### src/rtl/stopwatch_display_scan.sv
// stopwatch_display_scan
//   Drives a 4-digit, common-anode, multiplexed 7-segment display from the
//   stopwatch BCD digits. The digits and the timeout flag are captured once
//   per scan frame, so a frame never mixes old and new digits. Each digit
//   slot starts with an anti-ghosting dead-time. The leading tens-of-seconds
//   zero can be blanked. The decimal point follows the seconds digit. The
//   whole display blinks while the captured timeout flag is set.
//
// Ports
//   clk_100mhz    system clock
//   rst_n         asynchronous active-low reset
//   time_sec_h    tens of seconds (BCD 0..5)
//   time_sec_l    seconds (BCD 0..9)
//   time_msec_h   tenths (BCD 0..9)
//   time_msec_l   hundredths (BCD 0..9)
//   time_out      timeout flag from the stopwatch
//   an            digit anodes, active low, an[0]=hundredths .. an[3]=tens of seconds
//   seg           segments {g,f,e,d,c,b,a}, active low
//   dp            decimal point, active low
//   frame_strobe  one-cycle pulse when a new digit snapshot is taken

module stopwatch_display_scan #(
  parameter int SCAN_DIV     = 100000,
  parameter int DEAD_CYCLES  = 100,
  parameter int BLINK_FRAMES = 125,
  parameter bit LZ_BLANK     = 1'b1
) (
  input  logic       clk_100mhz,
  input  logic       rst_n,
  input  logic [2:0] time_sec_h,
  input  logic [3:0] time_sec_l,
  input  logic [3:0] time_msec_h,
  input  logic [3:0] time_msec_l,
  input  logic       time_out,
  output logic [3:0] an,
  output logic [6:0] seg,
  output logic       dp,
  output logic       frame_strobe
);

  localparam int PW = (SCAN_DIV > 1) ? $clog2(SCAN_DIV) : 1;
  localparam int CW = (BLINK_FRAMES > 1) ? $clog2(BLINK_FRAMES) : 1;
  localparam logic [PW-1:0] PRE_LAST   = PW'(SCAN_DIV - 1);
  localparam logic [PW-1:0] DEAD_LIM   = PW'(DEAD_CYCLES);
  localparam logic [CW-1:0] BLINK_LAST = CW'(BLINK_FRAMES - 1);
  localparam logic [6:0]    SEG_DASH   = 7'b0111111;
  localparam logic [6:0]    SEG_OFF    = 7'b1111111;

  logic [PW-1:0] prescale_q, prescale_d;
  logic [1:0]    digitIdx_q, digitIdx_d;
  logic [2:0]    shadowSecH_q, shadowSecH_d;
  logic [3:0]    shadowSecL_q, shadowSecL_d;
  logic [3:0]    shadowMsecH_q, shadowMsecH_d;
  logic [3:0]    shadowMsecL_q, shadowMsecL_d;
  logic          shadowTimeOut_q, shadowTimeOut_d;
  logic [CW-1:0] blinkCnt_q, blinkCnt_d;
  logic          blinkPhase_q, blinkPhase_d;

  logic [3:0]    an_q, an_d;
  logic [6:0]    seg_q, seg_d;
  logic          dp_q, dp_d;
  logic          frameStrobe_q, frameStrobe_d;

  logic          tick;
  logic          snapshot;
  logic [3:0]    digitCode;

  // Plain BCD-to-segment lookup; anything above 9 shows a dash.
  function automatic logic [6:0] decodeDigit(input logic [3:0] d);
    case (d)
      4'd0:    decodeDigit = 7'b1000000;
      4'd1:    decodeDigit = 7'b1111001;
      4'd2:    decodeDigit = 7'b0100100;
      4'd3:    decodeDigit = 7'b0110000;
      4'd4:    decodeDigit = 7'b0011001;
      4'd5:    decodeDigit = 7'b0010010;
      4'd6:    decodeDigit = 7'b0000010;
      4'd7:    decodeDigit = 7'b1111000;
      4'd8:    decodeDigit = 7'b0000000;
      4'd9:    decodeDigit = 7'b0010000;
      default: decodeDigit = SEG_DASH;
    endcase
  endfunction

  assign tick     = (prescale_q == PRE_LAST);
  assign snapshot = tick && (digitIdx_q == 2'd3);

  // Scan timing, frame snapshot and blink bookkeeping. The snapshot is taken
  // on the tick that wraps the digit index back to 0, so a new frame always
  // starts with fresh shadow digits. The blink state is updated in the same
  // cycle, which lets a cleared timeout make that very frame visible.
  always_comb begin
    prescale_d      = prescale_q + 1'b1;
    digitIdx_d      = digitIdx_q;
    shadowSecH_d    = shadowSecH_q;
    shadowSecL_d    = shadowSecL_q;
    shadowMsecH_d   = shadowMsecH_q;
    shadowMsecL_d   = shadowMsecL_q;
    shadowTimeOut_d = shadowTimeOut_q;
    blinkCnt_d      = blinkCnt_q;
    blinkPhase_d    = blinkPhase_q;

    if (tick) begin
      prescale_d = '0;
      digitIdx_d = digitIdx_q + 2'd1;
    end

    if (snapshot) begin
      shadowSecH_d    = time_sec_h;
      shadowSecL_d    = time_sec_l;
      shadowMsecH_d   = time_msec_h;
      shadowMsecL_d   = time_msec_l;
      shadowTimeOut_d = time_out;
      if (time_out) begin
        if (blinkCnt_q == BLINK_LAST) begin
          blinkCnt_d   = '0;
          blinkPhase_d = ~blinkPhase_q;
        end else begin
          blinkCnt_d = blinkCnt_q + 1'b1;
        end
      end else begin
        blinkCnt_d   = '0;
        blinkPhase_d = 1'b0;
      end
    end
  end

  // Output image for the current slot. seg and dp already show the new digit
  // during dead-time; only the anodes are held off then and during the dark
  // blink phase.
  always_comb begin
    an_d          = 4'b1111;
    seg_d         = SEG_OFF;
    dp_d          = 1'b1;
    frameStrobe_d = snapshot;
    digitCode     = shadowMsecL_q;

    case (digitIdx_q)
      2'd0:    digitCode = shadowMsecL_q;
      2'd1:    digitCode = shadowMsecH_q;
      2'd2:    digitCode = shadowSecL_q;
      default: digitCode = {1'b0, shadowSecH_q};
    endcase

    if (!blinkPhase_q && !(prescale_q < DEAD_LIM)) begin
      an_d = ~(4'b0001 << digitIdx_q);
    end

    seg_d = decodeDigit(digitCode);
    if (digitIdx_q == 2'd3) begin
      if (LZ_BLANK && (shadowSecH_q == 3'd0)) begin
        seg_d = SEG_OFF;
      end else if (shadowSecH_q > 3'd5) begin
        seg_d = SEG_DASH;
      end
    end

    dp_d = (digitIdx_q != 2'd2);
  end

  // Scan and snapshot state.
  always_ff @(posedge clk_100mhz or negedge rst_n) begin
    if (!rst_n) begin
      prescale_q      <= '0;
      digitIdx_q      <= 2'd0;
      shadowSecH_q    <= 3'd0;
      shadowSecL_q    <= 4'd0;
      shadowMsecH_q   <= 4'd0;
      shadowMsecL_q   <= 4'd0;
      shadowTimeOut_q <= 1'b0;
      blinkCnt_q      <= '0;
      blinkPhase_q    <= 1'b0;
    end else begin
      prescale_q      <= prescale_d;
      digitIdx_q      <= digitIdx_d;
      shadowSecH_q    <= shadowSecH_d;
      shadowSecL_q    <= shadowSecL_d;
      shadowMsecH_q   <= shadowMsecH_d;
      shadowMsecL_q   <= shadowMsecL_d;
      shadowTimeOut_q <= shadowTimeOut_d;
      blinkCnt_q      <= blinkCnt_d;
      blinkPhase_q    <= blinkPhase_d;
    end
  end

  // Registered pin drivers; reset forces the display dark immediately.
  always_ff @(posedge clk_100mhz or negedge rst_n) begin
    if (!rst_n) begin
      an_q          <= 4'b1111;
      seg_q         <= SEG_OFF;
      dp_q          <= 1'b1;
      frameStrobe_q <= 1'b0;
    end else begin
      an_q          <= an_d;
      seg_q         <= seg_d;
      dp_q          <= dp_d;
      frameStrobe_q <= frameStrobe_d;
    end
  end

  assign an           = an_q;
  assign seg          = seg_q;
  assign dp           = dp_q;
  assign frame_strobe = frameStrobe_q;

endmodule

### config.mk
export PLATFORM = asap7
export DESIGN_NAME = stopwatch_display_scan
export DESIGN_NICKNAME = d
export VERILOG_FILES = /design/src/rtl/stopwatch_display_scan.sv
export SDC_FILE = /design/constraint.sdc
export NUM_CORES = 1
export LEC_CHECK = 0
export BUFFER_PORTS_ARGS = -buffer_cell BUFx2_ASAP7_75t_R
export CORE_MARGIN = 0.5
export CORE_UTILIZATION = 53
export CORNER = TC
export DETAILED_ROUTE_END_ITERATION = 10
export PLACE_DENSITY = 0.77
export SYNTH_ARGS = -nofsm -noshare
export SYNTH_HDL_FRONTEND = slang
export SYNTH_SLANG_ARGS = --single-unit
### constraint.sdc
# times in ps, capacitances in fF
create_clock -name clk_100mhz -period 291 [get_ports clk_100mhz]
set_input_delay 14.55 -clock clk_100mhz [delete_from_list [all_inputs] [get_ports clk_100mhz]]
set_output_delay 14.55 -clock clk_100mhz [all_outputs]
set_load 5 [all_outputs]
### asap7_excerpts/config.mk
# Excerpt of asap7/config.mk
# A value set with ?= is a default, which the design's own settings replace.
export DONT_USE_CELLS          = *x1p*_ASAP7* *xp*_ASAP7*
export DONT_USE_CELLS          += SDF* ICG*
export PLACE_DENSITY ?= 0.60
export MIN_ROUTING_LAYER       ?= M2
export MIN_CLK_ROUTING_LAYER   ?= M4
export MAX_ROUTING_LAYER       ?= M7
### asap7_excerpts/tech.lef
# Excerpt of asap7/lef/asap7_tech_1x_201209.lef
LAYER M2
  TYPE ROUTING ;
  DIRECTION HORIZONTAL ;
  WIDTH 0.018 ;
  PITCH 0.045 0.036 ;
END M2
LAYER M3
  TYPE ROUTING ;
  DIRECTION VERTICAL ;
  PITCH 0.036 ;
  WIDTH 0.018 ;
END M3
LAYER M4
  TYPE ROUTING ;
  DIRECTION HORIZONTAL ;
  PITCH 0.048 ;
  WIDTH 0.024 ;
END M4
LAYER M5
  TYPE ROUTING ;
  DIRECTION VERTICAL ;
  PITCH 0.048 ;
  WIDTH 0.024 ;
END M5
LAYER M6
  TYPE ROUTING ;
  DIRECTION HORIZONTAL ;
  PITCH 0.064 ;
  WIDTH 0.032 ;
END M6
LAYER M7
  TYPE ROUTING ;
  DIRECTION VERTICAL ;
  PITCH 0.064 ;
  WIDTH 0.032 ;
  TYPE ROUTING ;
  DIRECTION VERTICAL ;
END M7
# Excerpt of asap7/lef/asap7sc7p5t_28_R_1x_220121a.lef
SITE asap7sc7p5t
  CLASS CORE ;
  SIZE 0.054 BY 0.270 ;
END asap7sc7p5t
### asap7_excerpts/setRC.tcl
# Excerpt of asap7/setRC.tcl
# Resistance in kohm and capacitance in fF, per um of wire. Final timing uses extracted values instead.
set_layer_rc -layer M2 -resistance 4.62311E-02 -capacitance 1.84542E-01
set_layer_rc -layer M3 -resistance 3.63251E-02 -capacitance 1.53955E-01
set_layer_rc -layer M4 -resistance 2.03083E-02 -capacitance 1.89434E-01
set_layer_rc -layer M5 -resistance 1.93005E-02 -capacitance 1.71593E-01
set_layer_rc -layer M6 -resistance 1.18619E-02 -capacitance 1.76146E-01
set_layer_rc -layer M7 -resistance 1.25311E-02 -capacitance 1.47030E-01
set_wire_rc -signal -resistance 3.23151E-02 -capacitance 1.73323E-01
set_wire_rc -clock -resistance 5.13971E-02 -capacitance 1.44549E-01
### asap7_excerpts/cells.lib
/* An excerpt, not the whole library; the values are those that the flow read. Cells: for some kinds
   of gate, the type with the most instances after synthesis of run 1. Some cells of the worst setup
   path after synthesis of run 1 are included. Some of that path's arcs have their delay table, with
   only the index points near the path's slews and loads. Where several tables fit an arc's edges,
   the slowest sets its delay; tables that set no delay on this path are left out. Further tables
   are examples, with their first few index points only. All files have the units and conditions of
   the first. Other cells, attributes and tables are omitted. */
/* asap7/lib/NLDM/asap7sc7p5t_INVBUF_RVT_TT_nldm_220122.lib.gz */
library (asap7sc7p5t_INVBUF_RVT_TT_nldm_211120) {
  delay_model : table_lookup;
  capacitive_load_unit (1,ff);
  leakage_power_unit : "1pW";
  time_unit : "1ps";
  voltage_unit : "1V";
  input_threshold_pct_fall : 50;
  input_threshold_pct_rise : 50;
  nom_temperature : 25;
  nom_voltage : 0.7;
  output_threshold_pct_fall : 50;
  output_threshold_pct_rise : 50;
  slew_lower_threshold_pct_fall : 10;
  slew_lower_threshold_pct_rise : 10;
  slew_upper_threshold_pct_fall : 90;
  slew_upper_threshold_pct_rise : 90;
  operating_conditions (PVT_0P7V_25C) {
    process : 1;
    temperature : 25;
    voltage : 0.7;
  }
  lu_table_template (delay_template_7x7_x1) {
    variable_1 : input_net_transition;
    variable_2 : total_output_net_capacitance;
  }
  cell (BUFx3_ASAP7_75t_R) {
    area : 0.08748;
    pin (Y) {
      direction : output;
      function : "A";
      max_capacitance : 92.16;
      timing () {
        related_pin : "A";
        timing_sense : positive_unate;
        timing_type : combinational;
        cell_fall (delay_template_7x7_x1) {
          index_1 ("10, 20, 40");
          index_2 ("2.88, 5.76");
          values ( \
            "20.5664, 24.3236", \
            "24.2364, 27.9728", \
            "30.5576, 34.4179" \
          );
        }
      }
    }
    pin (A) {
      direction : input;
      capacitance : 0.62959;
    }
  }
  cell (INVx1_ASAP7_75t_R) {
    area : 0.04374;
    leakage_power () {
      value : 51.1588;
    }
    pin (Y) {
      direction : output;
      function : "!A";
      max_capacitance : 46.08;
    }
    pin (A) {
      direction : input;
      capacitance : 0.619928;
    }
  }
}
/* asap7/lib/NLDM/asap7sc7p5t_SEQ_RVT_TT_nldm_220123.lib */
library (asap7sc7p5t_SEQ_RVT_TT_nldm_220123) {
  lu_table_template (delay_template_7x7) {
    variable_1 : input_net_transition;
    variable_2 : total_output_net_capacitance;
  }
  power_lut_template (passive_power_template_7x1) {
    variable_1 : input_transition_time;
  }
  cell (DFFASRHQNx1_ASAP7_75t_R) {
    area : 0.37908;
    leakage_power () {
      value : 288.555;
    }
    pin (QN) {
      direction : output;
      function : "IQN";
      max_capacitance : 46.08;
      timing () {
        related_pin : "CLK";
        timing_sense : non_unate;
        timing_type : rising_edge;
        cell_fall (delay_template_7x7) {
          index_1 ("5, 10, 20");
          index_2 ("2.88, 5.76, 11.52");
          values ( \
            "67.2161, 80.6453, 102.26", \
            "68.9454, 82.3745, 103.994", \
            "72.3062, 85.7377, 107.359" \
          );
        }
      }
    }
    pin (CLK) {
      direction : input;
      capacitance : 0.462899;
      internal_power () {
        when : "(!D * !RESETN * !SETN * !QN)";
        rise_power (passive_power_template_7x1) {
          index_1 ("5, 10, 20");
          values ( \
            "0.267014, 0.264108, 0.259228" \
          );
        }
      }
    }
    pin (D) {
      direction : input;
      capacitance : 0.561679;
    }
    pin (RESETN) {
      direction : input;
      capacitance : 0.73979;
    }
    pin (SETN) {
      direction : input;
      capacitance : 1.07945;
    }
    ff (IQN,IQNN) {
      clear : "!SETN";
      clocked_on : "CLK";
      next_state : "!D";
      preset : "!RESETN";
    }
  }
}
/* asap7/lib/NLDM/asap7sc7p5t_SIMPLE_RVT_TT_nldm_211120.lib.gz */
library (asap7sc7p5t_SIMPLE_RVT_TT_nldm_211120) {
  lu_table_template (delay_template_7x7_x1) {
    variable_1 : input_net_transition;
    variable_2 : total_output_net_capacitance;
  }
  cell (AND2x4_ASAP7_75t_R) {
    area : 0.1458;
    pin (Y) {
      direction : output;
      function : "(A * B)";
      max_capacitance : 184.32;
      timing () {
        related_pin : "B";
        timing_sense : positive_unate;
        timing_type : combinational;
        cell_rise (delay_template_7x7_x1) {
          index_1 ("5, 10, 20, 40");
          index_2 ("2.88, 5.76, 11.52");
          values ( \
            "18.6756, 22.2682, 28.5449", \
            "20.1789, 23.7591, 30.0405", \
            "23.3771, 26.9482, 33.2286", \
            "28.2726, 31.9331, 38.3142" \
          );
        }
      }
    }
    pin (A) {
      direction : input;
      capacitance : 1.02282;
    }
    pin (B) {
      direction : input;
      capacitance : 0.986417;
    }
  }
  cell (NAND2x1_ASAP7_75t_R) {
    area : 0.08748;
    leakage_power () {
      value : 91.2355;
    }
    pin (Y) {
      direction : output;
      function : "(!A) + (!B)";
      max_capacitance : 46.08;
    }
    pin (A) {
      direction : input;
      capacitance : 0.990183;
    }
    pin (B) {
      direction : input;
      capacitance : 0.990331;
    }
  }
  cell (OR4x1_ASAP7_75t_R) {
    area : 0.10206;
    pin (Y) {
      direction : output;
      function : "(A) + (B) + (C) + (D)";
      max_capacitance : 46.08;
      timing () {
        related_pin : "D";
        timing_sense : positive_unate;
        timing_type : combinational;
        cell_fall (delay_template_7x7_x1) {
          index_1 ("10, 20");
          index_2 ("2.88, 5.76");
          values ( \
            "48.3407, 59.393", \
            "50.2253, 61.2706" \
          );
        }
      }
    }
    pin (A) {
      direction : input;
      capacitance : 0.596175;
    }
    pin (B) {
      direction : input;
      capacitance : 0.551855;
    }
    pin (C) {
      direction : input;
      capacitance : 0.547777;
    }
    pin (D) {
      direction : input;
      capacitance : 0.567232;
    }
  }
  cell (OR5x1_ASAP7_75t_R) {
    area : 0.11664;
    pin (Y) {
      direction : output;
      function : "(A) + (B) + (C) + (D) + (E)";
      max_capacitance : 46.08;
      timing () {
        related_pin : "E";
        timing_sense : positive_unate;
        timing_type : combinational;
        cell_fall (delay_template_7x7_x1) {
          index_1 ("20, 40, 80, 160");
          index_2 ("0.72, 1.44, 2.88");
          values ( \
            "48.4148, 52.9409, 60.2208", \
            "51.6454, 56.1852, 63.4548", \
            "56.4926, 61.1164, 68.4875", \
            "62.7173, 67.5539, 75.1443" \
          );
        }
      }
    }
    pin (A) {
      direction : input;
      capacitance : 0.516661;
    }
    pin (B) {
      direction : input;
      capacitance : 0.469667;
    }
    pin (C) {
      direction : input;
      capacitance : 0.468006;
    }
    pin (D) {
      direction : input;
      capacitance : 0.468636;
    }
    pin (E) {
      direction : input;
      capacitance : 0.505944;
    }
  }
  cell (XOR2x2_ASAP7_75t_R) {
    area : 0.16038;
    pin (Y) {
      direction : output;
      function : "(A * !B) + (!A * B)";
      max_capacitance : 92.16;
      timing () {
        related_pin : "B";
        timing_sense : negative_unate;
        timing_type : combinational;
        when : "A";
        cell_rise (delay_template_7x7_x1) {
          index_1 ("20, 40, 80");
          index_2 ("1.44, 2.88");
          values ( \
            "37.7394, 41.5295", \
            "43.6157, 47.4716", \
            "52.0016, 55.7896" \
          );
        }
      }
    }
    pin (A) {
      direction : input;
      capacitance : 0.920837;
    }
    pin (B) {
      direction : input;
      capacitance : 0.972031;
    }
  }
}
Word-level counts from Yosys, hierarchy flattened
Memories as Yosys holds them, arrays and structs flattened.
Index checks and enable logic that the tools add are counted.
Operators by class
  add/subtract/negate cells: 3
  multiply operators: 0
  divide/modulo/power cells: 0
  magnitude comparators: 2
  equal/unequal tests: 7
  shift operators: 1
  mux-type cells: 10
  bitwise logic cells: 2
  reductions and logical operators: 7
Operator list (number)
  $mux W7: 5
  $add A17 B1 Y17 const B: 1
  $eq A17 B17 Y1 const B: 1
  $lt A17 B7 Y1 const B: 1
  $mux W17: 1
  $pmux W4 S3: 1
  $add A7 B1 Y7 const B: 1
  $eq A7 B7 Y1 const B: 1
  $eq A2 B2 Y1 const B: 2
  $mux W4: 1
  $not A4 Y4: 1
  $shl A1 B2 Y4 const A: 1
  $gt A3 B3 Y1 const B: 1
  $logic_not A3 Y1: 1
  $add A2 B1 Y2 const B: 1
  $eq A2 B1 Y1 const B: 1
  $logic_and A1 B1 Y1: 2
  $logic_not A1 Y1: 2
  $logic_not A2 Y1: 1
  $mux W1: 2
  $ne A2 B1 Y1 const B: 1
  $ne A2 B2 Y1 const B: 1
  $reduce_and A2 Y1: 1
  $not A1 Y1: 1
Storage, ports and cells
  register bits: 55
  latch bits: 0
  memory bits (writable): 0
  bits in read-only memories: 112
  bits of input ports: 18
  output and inout bits: 13
  logic and storage cells: 45
  memories: 1
Memories
  (no name shown): depth 16, bits a word 7, read ports 1, clocked after memory_dff 0, write ports 0, RTL line 70  | case (d)

Logic depth before layout (Yosys ltp)
Gate-level depths: netlist of run 1.
An unclocked memory read counts as a cell.
  depth after elaboration: 6
  mapped depth: 8
  gate-level depth less buffers: 6

Worst setup path before layout of run 1
No wires, ideal clock.
  kind: register to register
  from: register prescale_q[0]
  to: register prescale_q[16]
  setup time: 18.6 ps
  arrival time: 310.9 ps
  data required time: 272.4 ps
  slack: -38.5 ps
  cell stages (with the launch flop): 7
  path buffers: 1
  period minus slack after synthesis: 329.5 ps
  path through: DFFASRHQNx1 OR5x1 BUFx3 OR4x1 OR5x1 XOR2x2 AND2x4
On the way
  cells in the longest elaborated chain, start to end: 2
  elaborated cells on any way between the ends: 3
  classes of those cells: add/sub (1); eq/ne (1); mux (1)
RTL lines
  start, declared: RTL line 49  | logic [PW-1:0] prescale_q, prescale_d;
  start signal, assigned: RTL line 174  | prescale_q <= prescale_d;
  $add A17 B1 Y17 / $eq A17 B17 Y1 (equally long branches): RTL line 93, 85
  $mux W17 (*): RTL line 103  | if (tick) begin
  named net prescale_d[16]: RTL line 49
Mark *: on every way through the listed nets, which the timed path passes. The rest lies on a longest branch.
A chain may end at the register's enable or synchronous reset.

Final worst setup path of run 1
  from: register prescale_q[0]
  to: register shadowSecH_q[0]
On the way
  cells in the longest elaborated chain, start to end: 2
RTL lines
  $eq A17 B17 Y1: RTL line 85  | assign tick = (prescale_q == PRE_LAST);
  $logic_and A1 B1 Y1: RTL line 86  | assign snapshot = tick && (digitIdx_q == 2'd3);
  end signal, assigned: RTL line 176  | shadowSecH_q <= shadowSecH_d;
  end, declared: RTL line 51  | logic [2:0] shadowSecH_q, shadowSecH_d;
No other way between the ends.

Use of the excerpt's cells after synthesis of run 1
Cells by type
  DFFASRHQNx1: number 55, area of all instances 20.849 µm²
  INVx1: number 35, area of all instances 1.531 µm²
  NAND2x1: number 25, area of all instances 2.187 µm²
  XOR2x2: number 9, area of all instances 1.443 µm²
  OR4x1: number 8, area of all instances 0.816 µm²
  OR5x1: number 3, area of all instances 0.350 µm²
  BUFx3: number 3, area of all instances 0.262 µm²
  AND2x4: number 1, area of all instances 0.146 µm²
  other types (19): number 128, area of all instances 12.655 µm²
  all cells: number 267, area of all instances 40.241 µm²

Worst setup path after synthesis of run 1, arc by arc
No wires, ideal clock.
Start of the path
  kind: register to register
  launch clock arrival: 0.0 ps
Arc by arc
  DFFASRHQNx1: arc CLK to QN, edge in and out rise to fall, input transition 0.0 ps, fanout 6, output load 4.10 fF, cell delay 71.2 ps, arrival at the output 71.2 ps
  OR5x1: arc E to Y, edge in and out fall to fall, input transition 45.9 ps, fanout 1, output load 0.63 fF, cell delay 51.8 ps, arrival at the output 123.0 ps
  BUFx3: arc A to Y, edge in and out fall to fall, input transition 15.6 ps, fanout 7, output load 4.68 fF, cell delay 25.0 ps, arrival at the output 147.9 ps
  OR4x1: arc D to Y, edge in and out fall to fall, input transition 15.2 ps, fanout 6, output load 3.64 fF, cell delay 52.2 ps, arrival at the output 200.2 ps
  OR5x1: arc E to Y, edge in and out fall to fall, input transition 34.0 ps, fanout 2, output load 1.55 fF, cell delay 55.8 ps, arrival at the output 256.0 ps
  XOR2x2: arc B to Y, edge in and out fall to rise, input transition 22.6 ps, fanout 1, output load 0.99 fF, cell delay 37.3 ps, arrival at the output 293.3 ps
  AND2x4: arc B to Y, edge in and out rise to rise, input transition 10.9 ps, fanout 1, output load 0.56 fF, cell delay 17.6 ps, arrival at the output 310.9 ps
End of the path
  arrival time: 310.9 ps
  data required time: 272.4 ps
  slack: -38.5 ps

==> results of run 1 <==
==> registers in the layout (all words and copies together) (netlist names) <==
| signal | cells |
|---|---|
| shadowMsecH_q | 4 |
| dp | 1 |
| an | 4 |
| shadowMsecL_q | 4 |
| prescale_q | 17 |
| digitIdx_q | 2 |
| frame_strobe | 1 |
| seg | 7 |
| shadowSecL_q | 4 |
| blinkPhase_q | 1 |
| blinkCnt_q | 7 |
| shadowSecH_q | 3 |
==> worst max-delay path, cell delays in order (launching register included) <==
cell	delay, ps
DFFASRHQNx1	70
OR5x1	54
BUFx3	26
OR4x2	57
BUFx6f	27
BUFx6f	19
OR2x2	22
OA21x2	17
==> layout make-up <==
class | instances | area share (%)
flip-flops and latches | 55 | 39.5
inverters | 35 | 2.93
tie cells | 55 | 4.56
repair buffers | 100 | 15.4
clock buffers | 7 | 1.41
well taps | 64 | 3.54
multi-input cells | 167 | 32.6
==> cells by family after synthesis <==
logic type,count (synthesis),synth area share [%]
compound gates,57,14.9
xor+xnor,14,5.58
buf+inv,44,5.54
flops,55,51.8
other cells,1,0.109
simple gates,96,22.1
==> power by group <==
group / leakage [nW] / internal, mW / switching (mW)
clock network: 0.887 / 0.0436 / 0.0651
logic: 38.3 / 0.00918 / 0.0131
registers: 8.33 / 0.130 / 0
==> synthesized netlist by cell type, drive strengths merged <==
cell type | number | area [um2]
DFFASRHQN | 55 | 20.8
INV | 35 | 1.53
NAND2 | 25 | 2.19
OA21 | 19 | 1.94
AO21 | 17 | 1.50
OR2 | 17 | 1.49
OR3 | 11 | 0.962
AND3 | 10 | 0.875
BUF | 9 | 0.700
NOR2 | 9 | 0.787
OA211 | 9 | 1.05
XOR2 | 9 | 1.44
OR4 | 8 | 0.816
OAI21 | 7 | 0.816
AND2 | 5 | 0.496
XNOR2 | 5 | 0.802
AND5 | 4 | 0.467
AND4 | 3 | 0.306
OR5 | 3 | 0.350
AOI21 | 2 | 0.233
OAI22 | 2 | 0.292
AO221 | 1 | 0.146
NOR3 | 1 | 0.160
TIEHI | 1 | 0.0437
==> metrics by stage <==
step / cell area [um2] / instances / util [%] / hold slack, ps / TNS, ps
floorplan: 42.6 / 321 / - / -12.1 / -146
global placement: 48.2 / 431 / 64.6 / 41.8 / 0
detailed placement: 48.2 / 431 / 64.6 / 41.9 / -2.22
CTS: 51.4 / 471 / 68.9 / 1.13 / -40.5
global route: 52.8 / 483 / 70.7 / 0.00517 / -64.7
finish: 52.8 / 483 / 70.7 / 3.45 / -20.8
==> timing repair <==
item                       in CTS  in global routing
gates resized for setup         2                  9
pin swaps                       4                  5
setup endpoints to repair      20                 24
hold buffers                   30                  3
setup buffers                   3                  8
gates cloned                    0                  1
hold endpoints to repair       40                  3
==> per-layer routing <==
layer / vias up / part of all wire, % / global-route usage [%]
M7: - / 0 / 0
M6: 0 / 0 / 0
M5: 0 / 1.9 / 2.24
M4: 17 / 7.0 / 2.33
M3: 121 / 53 / 18.7
M2: 1586 / 38 / 20.6
M1: 1138 / - / -
==> worst paths after layout <==
check | start | endpoint | slack (ps) | cells past startpoint
worst max-delay path | prescale_q[0] | shadowSecH_q[0] | -4 | 7
worst min-delay path | time_out | blinkCnt_q[1] | 3 | 4
worst max register to register | prescale_q[0] | shadowSecH_q[0] | -4 | 7
worst min register to register | blinkPhase_q | blinkPhase_q | 67 | 2
max in group asynchronous | rst_n | prescale_q[9] | 181 | 5
min in group asynchronous | rst_n | shadowSecL_q[2] | 13 | 4
==> results.yml, run 1 <==
status:
  status: "complete, but fails checks"
  failed_checks: "negative setup slack"
cts:
  cts_buffers: 5
  cts_tree: "done"
  htreeDepth: 2
  clock_sinks: 55
  cts_buffer_depth: 2
  clkLatencyLatePin_ps: 59
  clk_pin_slew_ps: 47
  cts_root_buf: "BUFx2"
placement:
  dp_hpwl_um: 479
  post-place-ws_ps: -2.22
  io_buffers: 30
  place.gp.congestion: 0.538
cells_and_area:
  seqCellArea_um2: 20.8
  final_common_cell: "BUFx2"
  n_fill_cell: 401
  nNetsFinal: 437
  area_delta_synth_final_pct: 31.2
  final_cell_mix: "BUFx2, DFFASRHQNx1, TIEHIx1"
  multi_input_area_um2: 17.2
  drive_above_1_share_pct: 41.5
  num_antenna_cells: 0
drt:
  wl_m4_um: 48
  remaining_drc_errors: 0
  routedLengthm2_um: 259
  vias_per_cell: 5.93
  drt_iter0_markers: 68
  postRouteAntennaNets: 0
  vias: 2862
  wl_per_cell_um: 1.42
  firstDrtPassIters: 4
  m3_length_um: 366
  wl_um: 688
yosys:
  synthDistinctLibCells: 27
  seq_area_frac_synth_pct: 51.8
  syn_area_um2: 40.2
  syn_area_per_cell_um2: 0.151
  synth_seq_cells: 55
  synthCells: 267
  ys_warn_count: 1
timing:
  fmax_ghz: 3.39
  maxSlewViolCount: 0
  rsz0062_at_grt: "true"
  finalWorstSetupSlack_ps: -3.63
  period_needed_ps: 295
  fin_crit_sh_pct: 101
  fin_skew_ps: 6.36
  relSlewSlack_pct: 63.4
  tightestPinTransition_ps: 117
  setup_violations: 10
  hold_viol: 0
worst_hold_path:
  hp-class: "in2reg"
floorplan:
  die_w_um: 9.71
  core-area_um2: 74.6
  start_util_pct: 53.9
  die_area_um2: 94.3
  chipHeight_um: 9.71
  io_pins: 31
  rows: 32
worst_setup_path:
  crit_path_start_kind: "flop"
  criticalPathCategory: "reg2reg"
  worstPathRequired_ps: 348
  crit_path_max_fanout: 7
  worstSetupEndpointType: "flop"
  critPathArrivalTime_ps: 352
grt:
  track_usage_pct: 8.98
  grt_start_max_net_pins: 23
  grt_remaining_overflow: 0
  grt_pass1_vias: 2642
  grt_pass1_wl_um: 1130
power:
  total_leakage_power_nw: 47.5
  power_density_nw_per_um2: 4950
  power.total_uw: 261
  vdd_drop_max_uv: 2420
run:
  maxCapViolations: 0
Power figures use the tool's default switching activity.
==> inputs of run 2 (changes only) <==
--- a/config.mk
+++ b/config.mk
@@ -10,7 +10,7 @@
 export CORE_UTILIZATION = 53
 export CORNER = TC
 export DETAILED_ROUTE_END_ITERATION = 10
-export PLACE_DENSITY = 0.77
+export PLACE_DENSITY = 0.85
 export SYNTH_ARGS = -nofsm -noshare
 export SYNTH_HDL_FRONTEND = slang
 export SYNTH_SLANG_ARGS = --single-unit
==> results.yml, run 2 (synthesis gave the netlist of run 1 again) <==
timing:
  rsz0062_at_grt: "true"
  fin_skew_ps: 6.36
  period_needed_ps: 293
  finalWorstSetupSlack_ps: -2.06
  fin_crit_sh_pct: 101
  setup_tns_ps: -7.03
  tightestPinTransition_ps: 115
  hold_viol: 0
  relSlewSlack_pct: 64.0
  setup_violations: 7
  maxSlewViolCount: 0
  fmax_ghz: 3.41
cells_and_area:
  largest_register_ff_count: 17
  final_cell_mix: "BUFx2, DFFASRHQNx1, TIEHIx1"
  fin_util_pct: 69.2
  area_delta_synth_final_pct: 28.4
  max_flop_register: "prescale_q"
  num_antenna_cells: 0
  final_common_cell: "BUFx2"
  drive_above_1_share_pct: 40.0
  finalNonFillerCells: 474
  seqCellArea_um2: 20.8
  multi_input_area_um2: 17.1
  nNetsFinal: 427
  n_fill_cell: 379
worst_setup_path:
  rr_startpoint: "prescale_q[0]"
  critPathArrivalTime_ps: 336
  worstPathRequired_ps: 334
  slowest_delay_ps: 69
  crit_path_cell_trace: "OR5x1 > BUFx3 > OR4x1 > BUFx6f > NAND2x1 > OA21x2"
  criticalPathCategory: "reg2reg"
  timing.rr.end: "shadowMsecH_q[3]"
  crit_path_start_kind: "flop"
  reg2reg_depth: 6
  crit_path_max_fanout: 24
  ff2ff_setup_slack_ps: -2
  worstSetupEndpointType: "flop"
  critPathSlowestCell: "DFFASRHQNx1"
cts:
  clock_sinks: 55
  htreeDepth: 2
  cts_root_buf: "BUFx2"
  cts_buffer_depth: 2
  clkLatencyLatePin_ps: 58
  cts_buffers: 5
  cts_tree: "done"
  clk_pin_slew_ps: 45
worst_hold_path:
  hold_depth: 4
  hp-start: "time_sec_l[2]"
  hp-class: "in2reg"
  min_to: "shadowSecL_q[2]"
grt:
  grt_remaining_overflow: 0
  grt_pass1_vias: 2683
  grt_pass1_wl_um: 1140
  grtUsagem3_pct: 19.9
  track_usage_pct: 9.16
  use_m4_pct: 2.28
  grt-busiest-layer: "M2"
  m2_usage_pct: 20.0
  grt_start_max_net_pins: 35
power:
  power_density_nw_per_um2: 5060
  vdd_drop_max_uv: 1790
  total_leakage_power_nw: 44.5
  power.total_uw: 261
floorplan:
  die_area_um2: 94.3
  chipHeight_um: 9.71
  io_pins: 31
  core-area_um2: 74.6
  start_util_pct: 53.9
  rows: 32
  die_w_um: 9.71
drt:
  wl_per_cell_um: 1.39
  vias: 2852
  wl_um: 661
  remaining_drc_errors: 0
  firstDrtPassIters: 4
  postRouteAntennaNets: 0
  drt_iter0_markers: 61
  vias_per_cell: 6.02
placement:
  post-place-ws_ps: -3.07
  io_buffers: 30
  placed_cells: 431
  place.gp.congestion: 0.543
  dp_hpwl_um: 490
status:
  failed_checks: "negative setup slack"
  status: "complete, but fails checks"
run:
  maxCapViolations: 0
run 2: cell type report:
class	instances	area share (%)
flip-flops and latches	55	40.3
multi-input cells	167	33.1
repair buffers	90	13.8
tie cells	55	4.65
well taps	64	3.61
inverters	35	2.99
clock buffers	8	1.52
run 2: what timing repair did:
| action | in CTS | in global routing |
|---|---|---|
| setup buffers | 1 | 1 |
| cloned | 0 | 0 |
| hold buffers | 29 | 5 |
| setup endpoints to repair | 18 | 22 |
| hold endpoints to repair | 38 | 5 |
| pin swaps | 4 | 6 |
| resized for setup | 4 | 2 |
run 2: per-layer routing:
metal	wire, um	up-vias
M7	0	-
M6	0	0
M5	14	0
M4	62	25
M3	356	157
M2	228	1551
M1	-	1119
run 2: critical path: cells and delay by family, from the launching register on:
kind                   cells  cell delay, ps
buffers and inverters      2              62
AND/OR/NAND/NOR            3             121
AO/OA/AOI/OAI              1              23
flip-flops                 1              69
run 2: stage by stage:
stage,hold slack [ps],area (um2)
floorplan,-12.1,42.6
global placement,34.4,48.2
detailed placement,34.9,48.2
CTS,1.08,51.3
global route,0.0821,51.7
finish,3.40,51.7
run 2: worst max-delay path by stage:
stage                              start               end  slack (ps)  cells after the start
after detailed placement  prescale_q[10]  shadowMsecL_q[2]          -3                      6
after global placement     prescale_q[4]    prescale_q[16]           2                      5
final                      prescale_q[0]  shadowMsecH_q[3]          -2                      6
after CTS                  prescale_q[4]    prescale_q[10]          -4                      7
after floorplan            prescale_q[1]    prescale_q[16]         -33                      6
after global routing      prescale_q[10]  shadowMsecH_q[3]          -8                      6
run 2: report_power, final:
| group | total (mW) | internal [mW] | switching [mW] | leakage, nW |
|---|---|---|---|---|
| clock | 0.109 | 0.0439 | 0.0647 | 0.887 |
| combinational | 0.0226 | 0.00935 | 0.0132 | 35.3 |
| sequential | 0.130 | 0.130 | 0 | 8.33 |
==> inputs of run 3 (changes only) <==
--- a/config.mk
+++ b/config.mk
@@ -7,10 +7,10 @@
 export LEC_CHECK = 0
 export BUFFER_PORTS_ARGS = -buffer_cell BUFx2_ASAP7_75t_R
 export CORE_MARGIN = 0.5
-export CORE_UTILIZATION = 53
+export CORE_UTILIZATION = 50
 export CORNER = TC
 export DETAILED_ROUTE_END_ITERATION = 10
-export PLACE_DENSITY = 0.85
+export PLACE_DENSITY = 0.82
 export SYNTH_ARGS = -nofsm -noshare
 export SYNTH_HDL_FRONTEND = slang
 export SYNTH_SLANG_ARGS = --single-unit
==> results.yml, run 3 (synthesis gave the netlist of run 1 again) <==
cells_and_area:
  largest_register_ff_count: 17
  final_common_cell: "BUFx2"
  max_flop_register: "prescale_q"
  nNetsFinal: 440
  fin_util_pct: 66.7
  final_cell_area_um2: 53.0
  finalNonFillerCells: 489
  area_delta_synth_final_pct: 31.6
  final_cell_mix: "BUFx2, DFFASRHQNx1, TIEHIx1"
  drive_above_1_share_pct: 42.1
  n_fill_cell: 388
  num_antenna_cells: 0
drt:
  wl_per_cell_um: 1.46
  firstDrtPassIters: 4
  remaining_drc_errors: 0
  postRouteAntennaNets: 0
  wl_um: 716
  wl_m4_um: 62
  vias_per_cell: 5.96
  m3_length_um: 392
  drt_iter0_markers: 52
  vias: 2915
  routedLengthm2_um: 244
timing:
  period_needed_ps: 297
  fin_crit_sh_pct: 102
  relSlewSlack_pct: 67.6
  hold_viol: 0
  rsz0062_at_grt: "true"
  hold_slack_ps: 1.31
  fin_skew_ps: 6.81
  fmax_ghz: 3.36
  tightestPinTransition_ps: 104
  setup_tns_ps: -50.3
  finalWorstSetupSlack_ps: -6.20
  setup_violations: 13
  maxSlewViolCount: 0
placement:
  placed_area_um2: 48.3
  placed_cells: 433
  io_buffers: 30
  dp_hpwl_um: 513
  place.gp.congestion: 0.565
floorplan:
  chipHeight_um: 9.97
  core-area_um2: 79.4
  io_pins: 31
  die_area_um2: 99.4
  die_w_um: 9.97
  start_util_pct: 50.7
  rows: 33
cts:
  htreeDepth: 2
  clock_sinks: 55
  clkLatencyLatePin_ps: 59
  cts_tree: "done"
  cts_buffer_depth: 2
  clk_pin_slew_ps: 48
  cts_root_buf: "BUFx2"
  cts_buffers: 5
worst_setup_path:
  critPathArrivalTime_ps: 354
  ff2ff_setup_slack_ps: -6
  crit_path_max_fanout: 5
  timing.rr.end: "blinkCnt_q[2]"
  rr_startpoint: "prescale_q[15]"
  worstPathRequired_ps: 348
  crit_path_start_kind: "flop"
  worstSetupEndpointType: "flop"
  reg2reg_depth: 7
  criticalPathCategory: "reg2reg"
status:
  status: "complete, but fails checks"
  failed_checks: "negative setup slack"
run:
  maxCapViolations: 0
grt:
  grt_pass1_vias: 2659
  grt_pass1_wl_um: 1130
  grt_remaining_overflow: 0
  track_usage_pct: 8.82
  grt_start_max_net_pins: 21
power:
  power_density_nw_per_um2: 4980
  total_leakage_power_nw: 47.1
  vdd_drop_max_uv: 2230
worst_hold_path:
  hp-class: "in2async"
[run 3: changes by cell type in the layout (fill, tap and decap cells not counted), sizes merged]
cell and change:
BUF +13
[run 3: area by class of cell]
cell class | count | area, um2 | area share [%]
sequential | 55 | 20.8 | 39.4
tap | 66 | 1.92 | 3.63
tie | 55 | 2.41 | 4.54
clock buffer | 8 | 0.787 | 1.49
inverter | 35 | 1.55 | 2.92
timing repair buffer | 103 | 8.31 | 15.7
multi-input combinational | 167 | 17.1 | 32.4
[run 3: power by group]
group	total, mW	switching (mW)	leakage (nW)	internal, mW
clock network	0.110	0.0663	0.887	0.0440
registers	0.130	0	8.33	0.130
logic	0.0234	0.0134	37.9	0.00995
[run 3: layer usage]
layer	track usage [%]	up-vias	share of wire, %
M2	19.2	1587	34
M5	2.39	0	2.2
M3	19.1	162	55
M1	-	1145	-
M4	2.22	21	8.7
M6	0	0	0
M7	0	-	0
[run 3: metrics by stage]
stage	setup WS [ps]	total power, mW
global route	-9.17	0.271
detailed placement	-1.04	0.150
global placement	3.21	0.150
finish	-6.20	0.264
CTS	-2.18	0.263
floorplan	-32.9	0.141
[run 3: worst max-delay path by stage]
stage              startpoint               end  slack, ps  cells after the start
2_1_floorplan   prescale_q[1]    prescale_q[16]        -33                      6
3_3_place_gp   prescale_q[15]  shadowMsecH_q[0]          3                      6
3_5_place_dp    prescale_q[9]  shadowMsecL_q[0]         -1                      6
4_1_cts         prescale_q[4]      blinkPhase_q         -2                      6
5_1_grt        prescale_q[15]     blinkCnt_q[2]         -9                      7
6_report       prescale_q[15]     blinkCnt_q[2]         -6                      7
[run 3: worst max-delay path: stages (launching register included)]
cell	delay, ps
DFFASRHQNx1	71
OR4x1	45
OR3x1	34
OR4x2	58
BUFx6f	26
BUFx6f	17
AO21x1	21
AO21x2	23
[run 3: timing repair]
action,in CTS,in global routing
setup endpoints to repair,18,20
hold buffers,29,7
resized for setup,5,5
gates cloned,0,2
pin swaps,3,3
hold endpoints to repair,37,7
setup buffers,1,9
